File: config.mk
export PLATFORM = asap7
export DESIGN_NAME = hazard_ctrl
export DESIGN_NICKNAME = d
export VERILOG_FILES = /design/src/rtl/hazard_ctrl.sv
export SDC_FILE = /design/constraint.sdc
export NUM_CORES = 1
export LEC_CHECK = 0
export ABC_CLOCK_PERIOD_IN_PS = 235
export BUFFER_PORTS_ARGS = -buffer_cell BUFx2_ASAP7_75t_R
export CAP_MARGIN = 20
export CORE_AREA = 1.5 1.5 7.6 7.8
export CORNER = BC
export CTS_CLUSTER_SIZE = 8
export DETAILED_ROUTE_END_ITERATION = 8
export DIE_AREA = 0 0 9.1 9.3
export MAX_ROUTING_LAYER = M5
export PLACE_DENSITY = 0.79
export SYNTH_ARGS = -nofsm -noshare
export SYNTH_HDL_FRONTEND = slang
export SYNTH_SLANG_ARGS = --single-unit
File: constraint.sdc
# times in ps, capacitances in fF
create_clock -name clk_i -period 235 [get_ports clk_i]
set_input_delay 47 -clock clk_i [delete_from_list [all_inputs] [get_ports clk_i]]
set_output_delay 47 -clock clk_i [all_outputs]
set_load 1 [all_outputs]
File: src/rtl/hazard_ctrl.sv
// Pipeline hazard controller: load-use stalls, branch flushes, data-memory wait freeze with timeout.
// Optional saturating stall-cycle counter enabled by defining HAZARD_STALL_CNT_EN.
module hazard_ctrl #(
   parameter int MEM_TIMEOUT = 64,
   parameter int CNT_W       = 16
) (
   input  logic             clk_i,
   input  logic             rst_i,
   input  logic             start_i,
   input  logic             IDEX_memread,
   input  logic [4:0]       IDEX_rt,
   input  logic [4:0]       IFID_rs,
   input  logic [4:0]       IFID_rt,
   input  logic             branch_taken,
   input  logic             dmem_req,
   input  logic             dmem_ack,
   output logic             PC_write,
   output logic             IFID_write,
   output logic             IFID_flush,
   output logic             IDEX_write,
   output logic             IDEX_bubble,
   output logic             EXMEM_write,
   output logic             MEMWB_bubble,
   output logic             err_o,
   output logic [CNT_W-1:0] stall_cycles_o
);

   typedef enum logic [1:0] {
      S_IDLE = 2'd0,
      S_RUN  = 2'd1,
      S_WAIT = 2'd2,
      S_ERR  = 2'd3
   } state_t;

   localparam logic [CNT_W-1:0] LP_WAIT_LAST = CNT_W'(MEM_TIMEOUT - 1);

   state_t           r_state;
   logic [CNT_W-1:0] r_wait_cnt;

   logic w_run;
   logic w_wait;
   logic w_freeze;
   logic w_loaduse;
   logic w_branch;

   assign w_run    = (r_state == S_RUN);
   assign w_wait   = (r_state == S_WAIT);
   assign w_freeze = (w_run && dmem_req && !dmem_ack) || (w_wait && !dmem_ack);
   // rt==0 is the hardwired zero register, so a load targeting it never creates a dependency
   assign w_loaduse = w_run && !w_freeze && IDEX_memread && (IDEX_rt != 5'd0) &&
                      ((IDEX_rt == IFID_rs) || (IDEX_rt == IFID_rt));
   assign w_branch  = w_run && !w_freeze && !w_loaduse && branch_taken;

   always_comb begin
      PC_write     = 1'b0;
      IFID_write   = 1'b0;
      IFID_flush   = 1'b0;
      IDEX_write   = 1'b0;
      IDEX_bubble  = 1'b0;
      EXMEM_write  = 1'b0;
      MEMWB_bubble = 1'b0;
      if (w_run || w_wait) begin
         if (w_freeze) begin
            MEMWB_bubble = 1'b1;
         end else if (w_loaduse) begin
            IDEX_write  = 1'b1;
            IDEX_bubble = 1'b1;
            EXMEM_write = 1'b1;
         end else begin
            PC_write    = 1'b1;
            IFID_write  = 1'b1;
            IDEX_write  = 1'b1;
            EXMEM_write = 1'b1;
            IFID_flush  = w_branch;
         end
      end
   end

   assign err_o = (r_state == S_ERR);

   always_ff @(posedge clk_i) begin
      if (rst_i) begin
         r_state    <= S_IDLE;
         r_wait_cnt <= '0;
      end else begin
         case (r_state)
            S_IDLE: begin
               if (start_i) r_state <= S_RUN;
            end
            S_RUN: begin
               if (dmem_req && !dmem_ack) begin
                  r_state    <= S_WAIT;
                  r_wait_cnt <= '0;
               end
            end
            S_WAIT: begin
               // an ack arriving on the last allowed cycle still completes normally
               if (dmem_ack) begin
                  r_state    <= S_RUN;
                  r_wait_cnt <= '0;
               end else if (r_wait_cnt == LP_WAIT_LAST) begin
                  r_state <= S_ERR;
               end else begin
                  r_wait_cnt <= r_wait_cnt + 1'b1;
               end
            end
            default: r_state <= S_ERR;
         endcase
      end
   end

`ifdef HAZARD_STALL_CNT_EN
   logic [CNT_W-1:0] r_stall_cnt;

   always_ff @(posedge clk_i) begin
      if (rst_i) begin
         r_stall_cnt <= '0;
      end else if ((w_freeze || w_loaduse) && (r_stall_cnt != {CNT_W{1'b1}})) begin
         r_stall_cnt <= r_stall_cnt + 1'b1;
      end
   end

   assign stall_cycles_o = r_stall_cnt;
`else
   assign stall_cycles_o = '0;
`endif

endmodule

# [Word level (Yosys, flattened, before mapping)]
# Index checks and enable logic that the tools add are counted.
[totals] register_bits=18 elab_cells=56 out_inout_bits=24 in_bits=22
[op_classes] n_eq_ne=10 n_reduce_logical=21 n_addsub=1 n_mux=22
[ops] cell="$mux 16" count=3
[ops] cell="$pmux 16 s2" count=1
[ops] cell="$add 16x1->16 const B" count=1
[ops] cell="$eq 16x6->1 const B" count=1
[ops] cell="$mux 1" count=13
[ops] cell="$eq 5x5->1" count=2
[ops] cell="$logic_and 1x1->1" count=10
[ops] cell="$mux 2" count=4
[ops] cell="$pmux 2 s3" count=1
[ops] cell="$reduce_and 3->1" count=2
[ops] cell="$reduce_bool 5->1" count=1
[ops] cell="$eq 2x2->1 const B" count=2
[ops] cell="$logic_not 1->1" count=3
[ops] cell="$logic_or 1x1->1" count=3
[ops] cell="$ne 3x2->1 const B" count=1
[ops] cell="$ne 3x3->1 const B" count=1
[ops] cell="$eq 2x1->1 const B" count=1
[ops] cell="$logic_not 2->1" count=1
[ops] cell="$ne 2x1->1 const B" count=1
[ops] cell="$ne 2x2->1 const B" count=1
[ops] cell="$reduce_bool 2->1" count=1

# [Depth between registers and ports, before layout]
# Gate-level depths: netlist of the first run.
[depth] depth_word=15 ltp_mapped=7 depth_no_buf=5

# [Least setup slack after synthesis of the first run]
# OpenSTA, ideal clock, no wires.
[synth_timing] kind="reg2reg" from="reg r_wait_cnt[0]" to="reg r_wait_cnt[14]" path_slack_ps=31.9 stages_incl_launch_ff=6 path_buffers=0 arrival_ps=189.0 path_cell_list="DFFHQNx1 OR5x1 OR4x1 OR3x1 OR5x1 OAI21x1"
[synth_between] elab_chain_len=4 word_cells_on_any_way=7 classes_between="add/sub (1); eq/ne (2); mux (3); reduce/logical (1)"
[synth_lines] element="start, declared" line="38" text="logic [CNT_W-1:0] r_wait_cnt;"
[synth_lines] element="start signal, assigned" line="104" text="r_wait_cnt <= r_wait_cnt + 1'b1;"
[synth_lines] element="$add 16x1->16" line="104"
[synth_lines] element="$mux 16" line="101" text="end else if (r_wait_cnt == LP_WAIT_LAST) begin"
[synth_lines] element="$mux 16" line="98" text="if (dmem_ack) begin"
[synth_lines] element="$pmux 16 s2" line="86" text="case (r_state)"
# Parallel ways exist; a longest one is shown, timed or not. The select of a mux whose other input is x is not followed.
# A chain may end at the register's enable or synchronous reset.

# [Final worst setup path of the first run]
[layout_timing] from="reg r_state[1]" to="out IFID_flush"
[layout_between] elab_chain_len=15 word_cells_on_any_way=18 classes_between="eq/ne (2); mux (3); reduce/logical (13)"
[layout_lines] element="start, declared" line="37" text="state_t r_state;"
[layout_lines] element="start signal, assigned" line="83" text="r_state <= S_IDLE;"
[layout_lines] element="start signal, assigned" line="88" text="if (start_i) r_state <= S_RUN;"
[layout_lines] element="start signal, assigned" line="92" text="r_state <= S_WAIT;"
[layout_lines] element="$eq 2x1->1" line="46" text="assign w_run = (r_state == S_RUN);"
[layout_lines] element="$logic_and 1x1->1 (2 in series)" line="48" text="assign w_freeze = (w_run && dmem_req && !dmem_ack) || (w_wait && !dmem_ack);"
[layout_lines] element="$logic_or 1x1->1" line="48"
[layout_lines] element="$logic_not 1->1" line="50, 52"
[layout_lines] element="$logic_and 1x1->1" line="50, 52"
[layout_lines] element="$logic_and 1x1->1 (3 in series)" line="50" text="assign w_loaduse = w_run && !w_freeze && IDEX_memread && (IDEX_rt != 5'd0) &&"
[layout_lines] element="$logic_not 1->1" line="52" text="assign w_branch = w_run && !w_freeze && !w_loaduse && branch_taken;"
[layout_lines] element="$logic_and 1x1->1 (2 in series)" line="52"
[layout_lines] element="$mux 1" line="65" text="end else if (w_loaduse) begin"
[layout_lines] element="$mux 1" line="63" text="if (w_freeze) begin"
[layout_lines] element="$mux 1 (*)" line="62" text="if (w_run || w_wait) begin"
[layout_lines] element="end, declared" line="19" text="output logic IFID_flush,"
# Mark *: on every way between the ends. The rest lies on a longest branch, timed or not.

==> out/metrics.csv, run 1 <==
stage,metric,value,unit
sta,Tmin final,227.2,ps
placed_design,post-DP HPWL,299.2,µm
power,leakage,12.42,nW
synth,asr flop ratio synth,0,%
cts,postcts setup bufs,0,
placed_design,dpl cell area,20.83,µm²
sta,worst slew pin tran,48.18,ps
status,outcome,"finished, final reports clean",
cells_and_area,area delta synth->final,14.60,%
synth,post-synth top area share,28.57,%
global_route,gr usage total,6.893,%
sta,max-slew violations,0,
floorplan,Die H,9.300,µm
cts,htree depth,1,
floorplan,Initial Utilization,51.14,%
critical_path,CP max stage cell,DFFHQNx1,
sta,Slew headroom,84.94,%
critical_path,CP most frequent cell,AND3x1,
route,vias per cell,6.131,
cts,CTS Root Cell,BUFx2,
synth,synthesized cell area,18.37,µm²
placed_design,Port Buf Inserts,29,
sta,final setup fails,0,
placed_design,number of cells after detailed placement,219,
global_route,first-pass GRT wire length,579,µm
floorplan,CORE AREA,35.93,µm²
critical_path,largest stage delay on the critical path,49,ps
sta,period utilization,96.68,%
power,power per cell area,11310,mW/mm²
hold_path,Hold Crit Class,in -> reg,
route,count of routing violations after the opening detailed-route iteration,34,
critical_path,"reg-to-reg slack, setup",20,ps
cells_and_area,"non-filler cells, final",222,
synth,"area leader, netlist",DFFHQNx1,
placed_design,gpl congestion,0.5478,
cts,CTS resizes,0,
synth,Synth area leaders,"DFFHQNx1, BUFx2, XNOR2x2",
critical_path,CP Data Arrival Time,180,ps
route,WL per Instance,1.595,µm
job,Max Cap Viol,0,
cts,clk slew on worst S/H paths,22,ps
sta,clk_skew,2.476,ps
floorplan,die footprint,84.63,µm²
sta,setup tns final,0,ps
route,drt pass-1 iters,2,
critical_path,"CP delay by family, top",flip-flops,
route,final wirelength,354,µm
synth,Synth Register Bits,18,
synth,top_reg_cell synth,DFFHQNx1,
synth,register area share after synthesis,28.57,%
synth,gate count after technology mapping,153,
synth,Syn Area/Cell,0.1201,µm²
critical_path,CP Max Fanout,5,
cts,worst skew pair latency,33,ps
global_route,largest net degree at the start of global routing,18,
cells_and_area,final net count,202,
critical_path,worst path cell trace,OA211x2 -> AND3x1 -> OAI21x1 -> AND3x1 -> BUFx2,
cells_and_area,layout cell share with drive strength beyond 1,38.76,%
global_route,vias in the first global route,1365,
synth,Ys Warns,1,
sta,Final Hold Viols,0,
floorplan,number of cell rows,22,
cells_and_area,"most common cell after layout, fill and taps aside",BUFx2,
global_route,global route overflow,0,
sta,f_max,4402,MHz
floorplan,Die Wd,9.100,µm
route,Residual DRC,0,
cells_and_area,number of diodes,0,
critical_path,Startpoint Class,flip-flop,
critical_path,Setup crit end kind,output port,
power,Max VDD drop,3030,µV
cells_and_area,"commonest non-fill, non-tap cells in the layout","BUFx2, DFFHQNx1, TIELOx1",
cts,clock sinks,18,
cts,Num CTS Buffers,3,
critical_path,CP bufs+invs,1,
cells_and_area,Final Cell Area,21.05,µm²
floorplan,IO Count,46,
route,Vias,1361,
critical_path,WS Path Type,reg -> out,
cts,CTS tree,done,
cts,largest buffer count on any clock path,2,
critical_path,Required @ worst endpoint,188,ps
sta,unrepaired setup endpoints after global routing,no,
synth,Synth cell types,24,
cts,Post-CTS Hold Buffers,0,
route,ANT nets after route,0,
power,Final Power,238.2,µW
==> layout make-up <==
| type | instances | area [µm²] |
|---|---|---|
| Fill cell | 197 | 14.87 |
| Multi-Input combinational cell | 97 | 10.70 |
| Sequential cell | 18 | 5.249 |
| Timing Repair Buffer | 32 | 2.377 |
| Tap cell | 44 | 1.283 |
| Tie cell | 16 | 0.6998 |
| Inverter | 12 | 0.5249 |
| Clock buffer | 3 | 0.2187 |
==> state kept, by name, indices dropped and copies added, names as in the netlist <==
signal and cells:
r_state 2, r_wait_cnt 16
==> cells in the mapped netlist (4+ instances only) <==
library cell / n
OR5x1: 7
BUFx2: 23
OA211x2: 8
OR2x2: 4
OR3x1: 9
AND3x1: 7
NAND2x1: 6
XNOR2x2: 10
AND2x2: 5
OR4x1: 6
AO21x1: 5
DFFHQNx1: 18
OA21x2: 4
INVx1: 12
OAI21x1: 13
==> power by group <==
part | leakage (nW) | internal [mW] | switching, mW
clock | 0.130 | 0.0175 | 0.0351
combinational | 9.33 | 0.0345 | 0.0314
sequential | 2.96 | 0.117 | 0.00226
total | 12.4 | 0.169 | 0.0688
==> metrics by stage <==
stage	setup slack [ps]	hold WS [ps]	util, %
after floorplan	31.91	38.47	-
after global placement	26.90	39.77	58.00
after detailed placement	23.96	41.53	58.00
after CTS	7.461	31.12	58.60
after global routing	3.003	30.84	58.60
final	7.810	31.32	58.60
==> final timing paths <==
path,start,to,cells after the start
worst min register to register,r_wait_cnt[14],r_wait_cnt[14],1
worst max-delay path,r_state[1],IFID_flush,5
worst min-delay path,rst_i,r_state[1],3
worst max register to register,r_wait_cnt[0],r_wait_cnt[14],5
==> routing by layer <==
metal	vias up	global-route usage (%)	routed length (µm)
M6	0	-	0
M2	688	11.28	135
M5	0	2.170	22
M4	25	2.647	32
M1	555	-	-
M7	-	-	0
M3	93	9.879	165
==> cells by family after synthesis <==
family	synth area share, %
buf+inv	12.94
flops	28.57
simple gates	25.79
other cells	0.2381
xor+xnor	11.43
compound gates	21.03
==> worst reg2reg max path, stage by stage, from the launching register on <==
cell	delay (ps)
DFFHQNx1	54
OR5x1	45
OR4x1	35
OR3x1	26
OR5x1	37
OAI21x1	7
Note: power is estimated with default switching activity, not from simulation.
==> inputs of run 2 (changes only) <==
--- a/config.mk
+++ b/config.mk
@@ -5,7 +5,7 @@
 export SDC_FILE = /design/constraint.sdc
 export NUM_CORES = 1
 export LEC_CHECK = 0
-export ABC_CLOCK_PERIOD_IN_PS = 235
+export ABC_CLOCK_PERIOD_IN_PS = 220
 export BUFFER_PORTS_ARGS = -buffer_cell BUFx2_ASAP7_75t_R
 export CAP_MARGIN = 20
 export CORE_AREA = 1.5 1.5 7.6 7.8
@@ -14,7 +14,7 @@
 export DETAILED_ROUTE_END_ITERATION = 8
 export DIE_AREA = 0 0 9.1 9.3
 export MAX_ROUTING_LAYER = M5
-export PLACE_DENSITY = 0.79
+export PLACE_DENSITY = 0.82
 export SYNTH_ARGS = -nofsm -noshare
 export SYNTH_HDL_FRONTEND = slang
 export SYNTH_SLANG_ARGS = --single-unit
==> constraint.sdc (replaced) <==
# times in ps, capacitances in fF
create_clock -name clk_i -period 220 [get_ports clk_i]
set_input_delay 44 -clock clk_i [delete_from_list [all_inputs] [get_ports clk_i]]
set_output_delay 44 -clock clk_i [all_outputs]
set_load 1 [all_outputs]
==> out/metrics.csv, run 2 (synthesis gave the netlist of run 1 again) <==
stage,metric,value,unit,change
cts,clk slew on worst S/H paths,22,ps,about the same
route,Vias,1440,,+5.8%
route,final wirelength,388,µm,+9.6%
route,M4 WL,36,µm,+13%
floorplan,Die Wd,9.100,µm,unchanged
route,count of routing violations after the opening detailed-route iteration,16,,-53%
sta,period utilization,100.4,%,
sta,setup tns final,-1.901,ps,-1.901 ps
placed_design,post-DP HPWL,319.9,µm,+6.9%
job,Max Cap Viol,0,,unchanged
sta,clk_skew,2.623,ps,+0.1475 ps
cells_and_area,Sequential cell area,5.249,µm²,unchanged
critical_path,Setup crit end kind,output port,,
power,Max VDD drop,3279,µV,+8.2%
global_route,gr usage total,7.177,%,+0.28 points
critical_path,CP bufs+invs,2,,+1
sta,worst slew pin tran,46.99,ps,-1.183 ps
floorplan,number of cell rows,22,,unchanged
cells_and_area,number of diodes,0,,unchanged
route,drt pass-1 iters,3,,+1
sta,unrepaired setup endpoints after global routing,yes,,
placed_design,gpl congestion,0.5485,,+0.13%
cells_and_area,largest registers,"r_wait_cnt (16), r_state (2)",,
status,outcome,finished with violations,,
critical_path,WS Path Type,reg -> out,,
power,power per cell area,12030,mW/mm²,+6.3%
placed_design,number of cells after detailed placement,221,,+0.91%
cts,clock sinks,18,,unchanged
sta,f_max,4526,MHz,
critical_path,Required @ worst endpoint,176,ps,-12 ps
sta,Tmin final,220.9,ps,
cells_and_area,layout cell share with drive strength beyond 1,41.08,%,+2.3 points
placed_design,worst slack at placement,8.754,ps,-15.20 ps
floorplan,Initial Utilization,51.14,%,unchanged
sta,final worst slack,-0.9441,ps,-8.754 ps
sta,Slew headroom,85.31,%,+0.37 points
power,leakage,13.21,nW,+6.3%
critical_path,worst path cell trace,INVx1 -> OA211x2 -> AND3x1 -> OAI21x1 -> AND3x1 -> BUFx3,,
cells_and_area,Final Cell Area,21.68,µm²,+3.0%
cells_and_area,"Most flops, register",r_wait_cnt,,
route,ANT nets after route,0,,unchanged
critical_path,CP max stage cell,DFFHQNx1,,
sta,final setup fails,3,,+3
route,M3 WL post-DR,191,µm,+16%
cells_and_area,"non-filler cells, final",229,,+3.2%
cells_and_area,FILL cells,169,,-14%
critical_path,"CP delay by family, top",flip-flops,,
cells_and_area,max reg flops,16,,unchanged
cts,CTS tree,done,,
cts,CTS Root Cell,BUFx2,,
route,WL per Instance,1.694,µm,+6.3%
placed_design,dpl cell area,21.01,µm²,+0.84%
critical_path,CP Max Fanout,4,,-1
critical_path,CP Data Arrival Time,177,ps,-3 ps
power,Final Power,260.9,µW,+9.5%
cells_and_area,"most common cell after layout, fill and taps aside",BUFx2,,
global_route,global route overflow,0,,unchanged
floorplan,die footprint,84.63,µm²,unchanged
critical_path,largest stage delay on the critical path,42,ps,-7 ps
cts,worst skew pair latency,33,ps,about the same
cts,largest buffer count on any clock path,2,,unchanged
route,Residual DRC,0,,unchanged
sta,WHS,28.78,ps,-2.542 ps
cells_and_area,final net count,209,,+3.5%
global_route,vias in the first global route,1445,,+5.9%
floorplan,CORE AREA,35.93,µm²,unchanged
cts,htree depth,1,,unchanged
cells_and_area,"commonest non-fill, non-tap cells in the layout","BUFx2, DFFHQNx1, TIELOx1",,
cells_and_area,multi-input logic area,10.70,µm²,unchanged
sta,max-slew violations,0,,unchanged
cts,Num CTS Buffers,3,,unchanged
critical_path,CP most frequent cell,AND3x1,,
global_route,largest net degree at the start of global routing,17,,-1
placed_design,Port Buf Inserts,29,,unchanged
critical_path,Startpoint Class,flip-flop,,
floorplan,Die H,9.300,µm,unchanged
sta,Final Hold Viols,0,,unchanged
floorplan,IO Count,46,,unchanged
hold_path,Hold Crit Class,in -> reg,,
route,vias per cell,6.288,,+2.6%
cells_and_area,area delta synth->final,18.01,%,
status,failing checks,negative setup slack,,
route,Routed M2 length,136,µm,+0.74%
cells_and_area,final core occ,60.35,%,+1.7 points
global_route,first-pass GRT wire length,609,µm,+5.2%
run 2: timing repair:
action / 4_1_cts / 5_1_grt
pin swaps: 3 / 3
cloned: 0 / 0
endpoints found under the setup margin: 3 / 3
setup buffers: 3 / 2
hold buffers: 0 / 0
resized for setup: 0 / 1
run 2: worst min-delay path, stage by stage:
cell and delay, ps:
BUFx2 14, OR3x1 12, INVx1 5
run 2: worst paths after layout:
path / from / to / slack (ps) / cells past startpoint
max reg2reg: r_wait_cnt[0] / r_wait_cnt[14] / 6 / 5
min reg2reg: r_wait_cnt[14] / r_wait_cnt[14] / 41 / 1
max: r_state[0] / IFID_flush / -0.9 / 6
min: rst_i / r_state[1] / 29 / 3
run 2: area by class of cell:
type                    count  share of cell area, %
flip-flops and latches     18                  24.21
tie cells                  16                  3.228
repair buffers             39                  13.85
clock buffers               3                  1.009
well taps                  44                  5.918
inverters                  12                  2.421
multi-input cells          97                  49.36
run 2: layer usage:
| layer | vias up | share of wire [%] | GRT usage, % |
|---|---|---|---|
| M1 | 569 | - | - |
| M2 | 745 | 35 | 11.41 |
| M3 | 99 | 49 | 10.83 |
| M4 | 27 | 9.3 | 2.448 |
| M5 | 0 | 6.2 | 2.219 |
| M6 | 0 | 0 | - |
| M7 | - | 0 | - |
run 2: where the power goes:
| part | total, mW | internal [mW] | switching [mW] |
|---|---|---|---|
| Clock | 0.0556 | 0.0187 | 0.0369 |
| Sequential | 0.128 | 0.125 | 0.00208 |
| Combinational | 0.0777 | 0.0417 | 0.0360 |
==> inputs of run 3 (changes only) <==
--- a/config.mk
+++ b/config.mk
@@ -13,6 +13,7 @@
 export CTS_CLUSTER_SIZE = 8
 export DETAILED_ROUTE_END_ITERATION = 8
 export DIE_AREA = 0 0 9.1 9.3
+export GPL_TIMING_DRIVEN = 0
 export MAX_ROUTING_LAYER = M5
 export PLACE_DENSITY = 0.82
 export SYNTH_ARGS = -nofsm -noshare
==> out/metrics.csv, run 3 (synthesis gave the netlist of run 1 again) <==
stage,metric,value,unit,change
route,vias per cell,5.948,,-5.4%
floorplan,CORE AREA,35.93,µm²,unchanged
sta,max-slew violations,0,,unchanged
critical_path,Required @ worst endpoint,176,ps,about the same
floorplan,number of cell rows,22,,unchanged
cells_and_area,number of diodes,0,,unchanged
critical_path,WS Path Type,reg -> out,,
power,leakage,14.97,nW,+13%
sta,Tmin final,231.6,ps,+10.64 ps
sta,Final Hold Viols,0,,unchanged
cts,Post-CTS Hold Buffers,0,,unchanged
critical_path,CP Data Arrival Time,188,ps,+11 ps
cts,clk slew on worst S/H paths,23,ps,about the same
cells_and_area,"commonest non-fill, non-tap cells in the layout","BUFx2, DFFHQNx1, TIELOx1",,
sta,WHS,27.43,ps,-1.343 ps
global_route,gr usage total,7.650,%,+0.47 points
cells_and_area,max reg flops,16,,unchanged
route,WL per Instance,1.622,µm,-4.3%
critical_path,"reg-to-reg slack, setup",8,ps,+2 ps
placed_design,Port Buf Inserts,28,,-3.4%
placed_design,post-DP HPWL,330.5,µm,+3.3%
route,final wirelength,407,µm,+4.9%
cts,htree depth,1,,unchanged
cts,clock sinks,18,,unchanged
floorplan,Initial Utilization,51.14,%,unchanged
cells_and_area,multi-input logic area,10.70,µm²,unchanged
cts,CTS tree,done,,
cts,largest buffer count on any clock path,2,,unchanged
route,count of routing violations after the opening detailed-route iteration,23,,+7
sta,final setup fails,3,,unchanged
placed_design,gpl congestion,0.5483,,about the same
global_route,vias in the first global route,1528,,+5.7%
sta,f_max,4318,MHz,-4.6%
sta,Slew headroom,86.49,%,+1.2 points
floorplan,Die H,9.300,µm,unchanged
cts,Num CTS Buffers,3,,unchanged
sta,final worst slack,-11.59,ps,-10.64 ps
cells_and_area,Final Cell Area,23.44,µm²,+8.1%
sta,period utilization,105.3,%,+4.8 points
critical_path,worst reg2reg path startpoint,r_wait_cnt[0],,
critical_path,Setup crit end kind,output port,,
cts,worst skew pair latency,33,ps,about the same
power,Max VDD drop,3342,µV,+1.9%
status,outcome,finished with violations,,
critical_path,Reg-to-Reg End,r_wait_cnt[14],,
status,failing checks,negative setup slack,,
hold_path,Worst Hold End,r_state[1],,
power,power per cell area,11730,mW/mm²,-2.5%
route,ANT nets after route,0,,unchanged
hold_path,Hold Startpoint,rst_i,,
critical_path,CP Max Fanout,4,,unchanged
hold_path,Min-Delay Path Depth,3,,unchanged
global_route,first-pass GRT wire length,641,µm,+5.3%
cells_and_area,FILL cells,199,,+18%
power,Final Power,275.0,µW,+5.4%
placed_design,dpl cell area,22.35,µm²,+6.4%
job,Max Cap Viol,0,,unchanged
cells_and_area,layout cell share with drive strength beyond 1,48.79,%,+7.7 points
global_route,largest net degree at the start of global routing,11,,-6
cells_and_area,Sequential cell area,5.263,µm²,+0.28%
cells_and_area,largest registers,"r_wait_cnt (16), r_state (2)",,
sta,unrepaired setup endpoints after global routing,yes,,
sta,clk_skew,2.982,ps,+0.3585 ps
global_route,global route overflow,0,,unchanged
sta,worst slew pin tran,43.22,ps,-3.772 ps
floorplan,Die Wd,9.100,µm,unchanged
route,drt pass-1 iters,3,,unchanged
cells_and_area,final core occ,65.26,%,+4.9 points
cells_and_area,final net count,231,,+11%
critical_path,Startpoint Class,flip-flop,,
route,Residual DRC,0,,unchanged
cells_and_area,"most common cell after layout, fill and taps aside",BUFx2,,
critical_path,reg2reg path depth,5,,unchanged
sta,setup tns final,-23.75,ps,-21.85 ps
hold_path,Hold Crit Class,in -> reg,,
cells_and_area,"Most flops, register",r_wait_cnt,,
floorplan,die footprint,84.63,µm²,unchanged
floorplan,IO Count,46,,unchanged
cts,CTS Root Cell,BUFx2,,
route,Vias,1493,,+3.7%
cells_and_area,area delta synth->final,27.62,%,
==> run 3: metrics by stage <==
stage / cells / worst slack, ps
after floorplan: 168 / 16.91
after global placement: 240 / 7.441
after detailed placement: 240 / 6.255
after CTS: 248 / -14.55
after global routing: 251 / -16.25
final: 251 / -11.59
==> run 3: timing repair <==
item / 4_1_cts / 5_1_grt
setup endpoints to repair: 5 / 6
setup buffers: 5 / 4
pin swaps: 3 / 2
resized for setup: 7 / 1
==> run 3: how the worst max path moves through the flow <==
stage	cells after the start	slack [ps]	startpoint	to
2_1_floorplan	5	17	r_wait_cnt[0]	r_wait_cnt[14]
3_3_place_gp	7	7	dmem_ack	PC_write
3_5_place_dp	7	6	dmem_ack	PC_write
4_1_cts	8	-15	r_state[0]	PC_write
5_1_grt	7	-16	r_state[0]	IFID_flush
6_report	7	-12	r_state[0]	PC_write
==> run 3: critical path: stages (launching register included) <==
cell,delay [ps]
DFFHQNx1,45
INVx2,9
OA211x2,24
AND3x1,21
OAI21x1,11
AND2x2,18
BUFx3,12
BUFx3,12
==> run 3: layout make-up <==
class,count,area share (%)
multi-input combinational,97,45.65
buffer,24,7.649
timing repair buffer,37,12.50
tie,16,2.985
tap,44,5.473
clock buffer,3,0.9328
inverter,12,2.363
sequential,18,22.45
==> run 3: metal layers <==
metal | vias up | routed length [µm] | global-route usage [%]
M1 | 614 | - | -
M2 | 743 | 149 | 12.14
M3 | 109 | 194 | 11.45
M4 | 27 | 35 | 2.298
M5 | 0 | 27 | 2.811
M6 | 0 | 0 | -
M7 | - | 0 | -
==> run 3: power breakdown <==
group          switching, mW  leakage, nW  internal, mW
Clock                 0.0371        0.130        0.0187
Sequential           0.00224         3.01         0.126
Combinational         0.0396         11.8        0.0518
